## src/rtl/onehot_capture_counter.sv

```systemverilog
// rtl/onehot_capture_counter.sv - one-hot decoder output checker with saturating per-line counters
// Optional feature macro: ONEHOT_TOTAL_CNT_EN adds a saturating total sample counter at rd_sel 6.
module onehot_capture_counter #(
  parameter int CNT_W = 8
) (
  input  logic             clk,
  input  logic             rst_n,
  input  logic             in_valid,
  input  logic             y0,
  input  logic             y1,
  input  logic             y2,
  input  logic             y3,
  input  logic             clear,
  input  logic             rd_en,
  input  logic [2:0]       rd_sel,
  output logic [CNT_W-1:0] rd_data,
  output logic             rd_valid,
  output logic             onehot_err
);

  localparam logic [CNT_W-1:0] CNT_MAX = '1;
  localparam logic [CNT_W-1:0] CNT_ONE = CNT_W'(1);

  logic [3:0]       code;
  logic             legal;
  logic [1:0]       hit_idx;
  logic [CNT_W-1:0] cnt [4];
  logic [CNT_W-1:0] err_cnt;
  logic [1:0]       last_idx;
  logic [CNT_W-1:0] rd_mux;
`ifdef ONEHOT_TOTAL_CNT_EN
  logic [CNT_W-1:0] total_cnt;
`endif

  assign code = {y3, y2, y1, y0};

  // Classify the sampled code and locate the single asserted line
  always_comb begin
    legal   = 1'b0;
    hit_idx = 2'd0;
    case (code)
      4'b0001: begin legal = 1'b1; hit_idx = 2'd0; end
      4'b0010: begin legal = 1'b1; hit_idx = 2'd1; end
      4'b0100: begin legal = 1'b1; hit_idx = 2'd2; end
      4'b1000: begin legal = 1'b1; hit_idx = 2'd3; end
      default: begin legal = 1'b0; hit_idx = 2'd0; end
    endcase
  end

  // Event/error counters, last legal index and sticky error; clear beats a same-cycle sample
  always_ff @(posedge clk or negedge rst_n) begin
    if (!rst_n) begin
      for (int i = 0; i < 4; i++) cnt[i] <= '0;
      err_cnt    <= '0;
      last_idx   <= 2'd0;
      onehot_err <= 1'b0;
    end else if (clear) begin
      for (int i = 0; i < 4; i++) cnt[i] <= '0;
      err_cnt    <= '0;
      last_idx   <= 2'd0;
      onehot_err <= 1'b0;
    end else if (in_valid) begin
      if (legal) begin
        if (cnt[hit_idx] != CNT_MAX) cnt[hit_idx] <= cnt[hit_idx] + CNT_ONE;
        last_idx <= hit_idx;
      end else begin
        if (err_cnt != CNT_MAX) err_cnt <= err_cnt + CNT_ONE;
        onehot_err <= 1'b1;
      end
    end
  end

`ifdef ONEHOT_TOTAL_CNT_EN
  // Count every accepted sample, legal or not; saturates like the other counters
  always_ff @(posedge clk or negedge rst_n) begin
    if (!rst_n) begin
      total_cnt <= '0;
    end else if (clear) begin
      total_cnt <= '0;
    end else if (in_valid && (total_cnt != CNT_MAX)) begin
      total_cnt <= total_cnt + CNT_ONE;
    end
  end
`endif

  // Read address decode from the current (pre-update) register values
  always_comb begin
    rd_mux = '0;
    case (rd_sel)
      3'd0: rd_mux = cnt[0];
      3'd1: rd_mux = cnt[1];
      3'd2: rd_mux = cnt[2];
      3'd3: rd_mux = cnt[3];
      3'd4: rd_mux = err_cnt;
      3'd5: rd_mux = CNT_W'(last_idx);
`ifdef ONEHOT_TOTAL_CNT_EN
      3'd6: rd_mux = total_cnt;
`else
      3'd6: rd_mux = '0;
`endif
      default: rd_mux = '0;
    endcase
  end

  // Registered read port: data captured on rd_en, valid pulses for one cycle
  always_ff @(posedge clk or negedge rst_n) begin
    if (!rst_n) begin
      rd_data  <= '0;
      rd_valid <= 1'b0;
    end else begin
      rd_valid <= rd_en;
      if (rd_en) rd_data <= rd_mux;
    end
  end

endmodule
```

## config.mk

```make
export PLATFORM = ihp-sg13g2
export DESIGN_NAME = onehot_capture_counter
export DESIGN_NICKNAME = d
export VERILOG_FILES = /design/src/rtl/onehot_capture_counter.sv
export SDC_FILE = /design/constraint.sdc
export NUM_CORES = 1
export LEC_CHECK = 0
export ABC_AREA = 1
export BUFFER_PORTS_ARGS = -buffer_cell sg13g2_buf_4
export CORE_AREA = 25 25 117 120
export CTS_BUF_LIST = sg13g2_buf_4 sg13g2_buf_8
export DETAILED_ROUTE_END_ITERATION = 10
export DIE_AREA = 0 0 142 145
export GPL_TIMING_DRIVEN = 0
export PLACE_DENSITY = 0.95
export SLEW_MARGIN = 40
export SYNTH_ARGS = -nofsm -noshare
export SYNTH_HDL_FRONTEND = slang
export SYNTH_SLANG_ARGS = --single-unit
```

## constraint.sdc

```tcl
create_clock -name clk -period 2.45 [get_ports clk]
set_input_delay 0.1225 -clock clk [delete_from_list [all_inputs] [get_ports clk]]
set_output_delay 0.1225 -clock clk [all_outputs]
set_load 0.1 [all_outputs]
```

==> qor.csv, run 1 <==
stage,metric,value,unit
die,die-height,145,µm
die,ios,22,
grt,track_usage,7.746,%
cts,ctsLongestPathBuffers,2,
die,rows,24,
synthesis,syn_inst,393,
layout,utilization,72.02,%
cts,clkTransAtPathRegs,0.05,ns
cts,htree_levels,3,
placed_design,gp_congestion,0.4968,
grt,grt_first_pass_wirelength,17920,µm
timing,setup_tns,0,ns
die,start_util,64.50,%
critical_path,worst-path-max-fanout,8,
critical_path,max_stage_delay,0.43,ns
timing,setup_violations,0,
drt,antenna_left,0,
critical_path,cp_slowest_cell,nor3_1,
die,tapCellCount,0,
grt,grt_max_degree,9,
die,die_x,142,µm
timing,fin_crit_sh,89.62,%
drt,avgViaCountPerCell,6.653,
timing,slew_violations,0,
critical_path,required,2.57,ns
synthesis,synth_top_area_share,47.74,%
cts,cts.sinks,52,
grt,grt-ovfl-total,0,
synthesis,syn_area,5336,µm²
placed_design,io_buffer_count,21,
drt,drt_wl_total,11260,µm
die,die_area,20590,µm²
synthesis,synthTopCellsByArea,"dfrbpq_1, nand2_1, nand3_1, inv_1, nor2_1",
critical_path,cp_cell_sequence,buf_4 -> inv_1 -> nor2_1 -> nand2_2 -> nand2_2 -> buf_1 -> buf_4 -> buf_1 -> o21ai_1 -> nor2_1 -> nor2b_1 -> nand3_1 -> nor3_2 -> nand3_1 -> buf_4 -> nand2_2 -> nor3_1 -> nand2_1 -> nand2_1,
timing,fin_skew,0.007778,ns
timing,rsz0062_at_grt,no,
critical_path,cp-start-kind,input pin,
synthesis,synth.most_common_cell,nand2_1,
synthesis,synth.distinct_cells,28,
timing,max_slew_margin,78.96,%
timing,period_needed,2.196,ns
synthesis,syn_avg_cell_area,13.58,µm²
job,max_cap_viol_count,0,
synthesis,synth.largest_area_cell,dfrbpq_1,
timing,layout_setup_ws,0.2543,ns
pwr,p_leak,175.3,nW
drt,detail_route.wl_per_cell,25.18,µm
synthesis,synth_common_cells,"nand2_1, dfrbpq_1, inv_1",
synthesis,synth_warnings,1,
min_path,min_path_type,input pin to register,
critical_path,critical_path_class,input pin to register,
drt,drt_first_pass_iters,4,
critical_path,crit_path_end_kind,register,
synthesis,synth_fp_nets,405,
layout,nets,457,
cts,root_buffer,buf_4,
timing,drv_fanout,0,
critical_path,arrival,2.31,ns
critical_path,r2r-start,cnt[24]$_DFFE_PN0P_,
timing,tightest_slew,0.5276,ns
die,design.core.area,8274,µm²
layout,final_cells,447,
cts,insertion_delay,0.24,ns
drt,vias,2974,
status,status,finished clean,
placed_design,hpwl,8941,µm
placed_design,pre_cts_slack,0.01357,ns
layout,fillers,386,
synthesis,synth_ff_type,dfrbpq_1,
pwr,powerDensity,288.7,nW/µm²
timing,hold_violations,0,
layout,area_delta_synth_final,11.66,%
timing,max_freq,455.4,MHz
synthesis,yosysSeqAreaShare,47.74,%
drt,drt-initial-drc-count,352,
synthesis,synth_seq_cells,52,
layout,num_antenna_cells,0,
placed_design,dp_cells,432,
layout,drive_above_1_share,10.96,%
grt,grt_pass1_vias,2721,
grt,antenna_found_initial,0,
cts,cts_buffers,9,
min_path,hp-start,in_valid,
cts,cts_tree,built,
critical_path,crit_start,y1,
pwr,vdd_drop_max,3.433,mV
drt,drc_errors,0,
[through the flow]
stage | hold slack [ns] | power (mW) | cell area [µm²]
6_report | 0.06992 | 1.720 | 5958
5_1_grt | 0.04856 | 1.777 | 5958
4_1_cts | 0.05884 | 1.722 | 5940
3_5_place_dp | 0.2279 | 1.409 | 5772
3_3_place_gp | 0.2244 | 1.392 | 5641
2_1_floorplan | 0.1547 | 1.333 | 5336
[logic make-up after synthesis]
kind of cell           share of synthesized area, %
flip-flops                                    47.74
XOR/XNOR                                     0.5441
AND/OR/NAND/NOR                               33.94
AO/OA/AOI/OAI                                 10.67
buffers and inverters                         7.107
[per-layer routing]
layer	up-vias	wire length (µm)	track usage, %	share of wire (%)
Metal1	1439	-	-	-
Metal3	221	4591	11.02	41
Metal5	-	47	0	0.42
Metal2	1307	5399	20.83	48
Metal4	7	1219	0.1759	11
[final cells by class]
cell class	instances	area [µm²]	area share [%]
flip-flops and latches	52	2547	42.75
repair buffers	41	466.3	7.826
clock inverters	4	21.77	0.3654
clock buffers	9	130.6	2.192
plain buffers	8	83.46	1.401
inverters	53	295.7	4.963
multi-input cells	280	2413	40.50
[critical path, delay by kind of cell]
family,cells,cell delay [ns]
AOI/OAI and AO/OA,1,0.10
buffers and inverters,6,0.73
and+or+nand+nor,12,1.36
[flip-flops by register name, indices dropped and copies added (netlist names)]
signal,count
rd_data,8
onehot_err,1
rd_valid,1
err_cnt,8
last_idx,2
cnt,32
[worst paths after layout]
| kind | cells after the start | to | slack [ns] |
|---|---|---|---|
| max in group asynchronous | 4 | cnt[10]$_DFFE_PN0P_ | 1.57 |
| worst min-delay path | 3 | last_idx[0]$_DFFE_PN0P_ | 0.07 |
| min in group asynchronous | 2 | cnt[31]$_DFFE_PN0P_ | 0.18 |
| worst max-delay path | 19 | cnt[2]$_DFFE_PN0P_ | 0.25 |
| worst min register to register | 2 | cnt[30]$_DFFE_PN0P_ | 0.30 |
| worst max register to register | 16 | cnt[23]$_DFFE_PN0P_ | 0.56 |
[placed cells by master (no fill, tap or decap), drive strengths merged, types with 2 or more instances in the layout]
cell type and count:
a21o 2, nand2b 2, o21ai 16, and3 2
nand3 39, a221oi 9, nor2b 9, xor2 2
nor2 30, nand2 123, and2 2, nor4 3
dfrbpq 52, a21oi 20, nor3 11, buf 57
a22oi 8, inv 57
[power breakdown]
group	total (mW)	internal, mW	switching [mW]
registers	1.19	1.17	0.0108
clock network	0.324	0.140	0.183
logic	0.211	0.0647	0.146
[timing repair]
item / 4_1_cts / 5_1_grt
hold endpoints to repair: 1 / 0
setup endpoints to repair: 0 / 1
hold buffers: 1 / 0
gates resized for setup: 0 / 1
setup buffers: 0 / 1
No activity file was read; power rests on OpenSTA's default activity.
==> run 2, diff against run 1 <==
--- a/config.mk
+++ b/config.mk
@@ -13,6 +13,7 @@
 export DIE_AREA = 0 0 142 145
 export GPL_TIMING_DRIVEN = 0
 export PLACE_DENSITY = 0.95
+export REMOVE_ABC_BUFFERS = 1
 export SLEW_MARGIN = 40
 export SYNTH_ARGS = -nofsm -noshare
 export SYNTH_HDL_FRONTEND = slang
==> run 2 against run 1 <==
First-iteration DRC count is 0.85% higher. Largest cell class unchanged. Worst hold slack about the same. Sequential power about the same. Core utilization decreased by 0.55 points. Sequential share of layout area grew 0.33 points. Clock-buffer cell count unchanged.
==> qor.csv, run 2 (same netlist as run 1, synthesis figures left out) <==
stage,metric,value,unit,change
timing,tightest_slew,0.5537,ns,+0.02609 ns
critical_path,worst_path_most_repeated_cell,nand2_2,,
die,die-height,145,µm,unchanged
drt,drt_first_pass_iters,5,,+1
critical_path,crit_family,simple AND/OR/NAND/NOR gates,,
critical_path,max_stage_delay,0.25,ns,-0.18 ns
layout,area_delta_synth_final,10.81,%,
layout,layout_common_cells,"nand2_1, inv_1, dfrbpq_1, nand3_1, buf_4",,
drt,avgViaCountPerCell,6.745,,+1.4%
layout,nets,454,,-0.66%
drt,antenna_left,0,,unchanged
grt,grt_first_pass_wirelength,18760,µm,+4.7%
drt,drc_errors,0,,unchanged
cts,root_buffer,buf_4,,
status,status,finished clean,,
drt,drt_wl_total,11610,µm,+3.2%
timing,slew_violations,0,,unchanged
timing,setup_violations,0,,unchanged
grt,grt-ovfl-total,0,,unchanged
layout,regMostFlops,cnt,,
critical_path,cp_num_buf_inv,3,,-3
layout,top_regs,"cnt x32, err_cnt x8, rd_data x8",,
die,start_util,64.50,%,unchanged
placed_design,io_buffer_count,21,,unchanged
placed_design,hpwl,8883,µm,-0.65%
die,die_x,142,µm,unchanged
drt,drt-initial-drc-count,355,,+0.85%
pwr,comb_power_share,12.1,%,-0.2 points
pwr,intPower,1.378,mW,-0.14%
pwr,power_frac_clock,19.1,%,+0.3 points
drt,vias,2995,,+0.71%
pwr,vdd_drop_max,3.677,mV,+7.1%
critical_path,cp-start-kind,input pin,,
layout,num_antenna_cells,0,,unchanged
timing,rsz0062_at_grt,no,,
min_path,min_path_type,input pin to register,,
die,die_area,20590,µm²,unchanged
grt,track_usage,8.078,%,+0.33 points
cts,ctsLongestPathBuffers,2,,unchanged
die,tapCellCount,0,,unchanged
cts,htree_levels,3,,unchanged
timing,layout_setup_ws,0.1910,ns,-0.06330 ns
timing,fin_crit_sh,92.20,%,+2.6 points
critical_path,worst-path-max-fanout,8,,unchanged
timing,hold_violations,0,,unchanged
cts,insertion_delay,0.24,ns,about the same
timing,period_needed,2.259,ns,+0.06330 ns
layout,drive_above_1_share,10.59,%,-0.38 points
timing,max_slew_margin,77.92,%,-1.0 points
timing,fin_skew,0.005892,ns,-0.001886 ns
die,rows,24,,unchanged
pwr,powerDensity,291.7,nW/µm²,+1.0%
pwr,switching_share,20.10,%,+0.33 points
critical_path,crit_start,y1,,
critical_path,crit_path_end_kind,register,,
critical_path,arrival,2.37,ns,+0.06 ns
job,max_cap_viol_count,0,,unchanged
critical_path,required,2.57,ns,about the same
layout,layout_commonest_cell,nand2_1,,
grt,grt_max_degree,9,,unchanged
min_path,hp-start,in_valid,,
die,ios,22,,unchanged
timing,max_freq,442.7,MHz,-2.8%
critical_path,r2r-start,cnt[24]$_DFFE_PN0P_,,
drt,detail_route.wl_per_cell,26.16,µm,+3.9%
grt,grt_pass1_vias,2807,,+3.2%
critical_path,cp_cell_sequence,buf_4 -> nor2_2 -> nand3_1 -> nand2_2 -> buf_1 -> nor2_1 -> nand2_1 -> nand2_2 -> nor2_2 -> nand3_1 -> nor3_2 -> nand3_1 -> nand2_2 -> nand2_2 -> buf_1 -> nand2_2 -> nand2_1 -> nand2_1,,
placed_design,pre_cts_slack,-0.08836,ns,-0.1019 ns
pwr,sequentialPowerShare,68.7,%,-0.2 points
timing,setup_tns,0,ns,unchanged
cts,cts.sinks,52,,unchanged
cts,clkTransAtPathRegs,0.05,ns,about the same
die,design.core.area,8274,µm²,unchanged
critical_path,cp_slowest_cell,nand3_1,,
critical_path,critical_path_class,input pin to register,,
cts,cts_tree,built,,
pwr,p_leak,179.5,nW,+2.4%
grt,antenna_found_initial,0,,unchanged
pwr,power_switching,346.8,µW,+2.0%
layout,largest_reg_flops,32,,unchanged
placed_design,gp_congestion,0.4984,,+0.32%
cts,cts_buffers,9,,unchanged
timing,drv_fanout,0,,unchanged
==> run 2: area by class of cell <==
type	count	area, µm²
repair buffers	46	497.1
clock buffers	9	130.6
fillers	387	2361
multi-input cells	280	2420
flip-flops and latches	52	2547
inverters	53	295.7
clock inverters	4	21.77
==> run 2: what timing repair did <==
| action | 4_1_cts | 5_1_grt |
|---|---|---|
| resized for setup | 0 | 3 |
| setup buffers | 0 | 0 |
| setup endpoints to repair | 0 | 8 |
| hold endpoints to repair | 1 | 0 |
| hold buffers | 1 | 0 |
==> run 2: power by group through the flow <==
stage	clock [mW]	combinational [mW]	sequential, mW
2_1_floorplan	0	0.0875	1.24
3_3_place_gp	0	0.188	1.20
3_5_place_dp	0	0.205	1.20
4_1_cts	0.334	0.207	1.19
5_1_grt	0.364	0.227	1.19
6_report	0.330	0.210	1.19
==> run 2: final timing paths <==
path / endpoint / slack, ns / depth (start not counted)
max reg2reg: cnt[10]$_DFFE_PN0P_ / 0.50 / 15
min reg2reg: cnt[29]$_DFFE_PN0P_ / 0.30 / 2
min in group asynchronous: rd_data[7]$_DFFE_PN0P_ / 0.22 / 2
max in group asynchronous: cnt[11]$_DFFE_PN0P_ / 1.90 / 3
min: last_idx[0]$_DFFE_PN0P_ / 0.07 / 3
max: cnt[10]$_DFFE_PN0P_ / 0.19 / 18
==> run 2: per-layer routing <==
layer	up-vias	routed length (µm)	GRT usage (%)
Metal1	1422	-	-
Metal3	220	4619	11.30
Metal5	-	43	0
Metal4	9	1335	1.056
Metal2	1344	5615	21.09
==> run 2: metrics by stage <==
| stage | hold slack (ns) | power [mW] | cells | util [%] | cell area (µm²) |
|---|---|---|---|---|---|
| global route | 0.05704 | 1.778 | 444 | 71.47 | 5913 |
| CTS | 0.05735 | 1.727 | 444 | 71.32 | 5900 |
| global placement | 0.2265 | 1.389 | 406 | 67.17 | 5558 |
| finish | 0.07000 | 1.725 | 444 | 71.47 | 5913 |
| floorplan | 0.1547 | 1.328 | 385 | - | 5253 |
| detailed placement | 0.2268 | 1.407 | 430 | 69.28 | 5732 |
==> run 2: worst reg2reg max path, delay by kind of cell (launching register included) <==
kind	cells	stage delay, ns
buffers and inverters	2	0.22
and+or+nand+nor	13	1.42
DFF	1	0.19
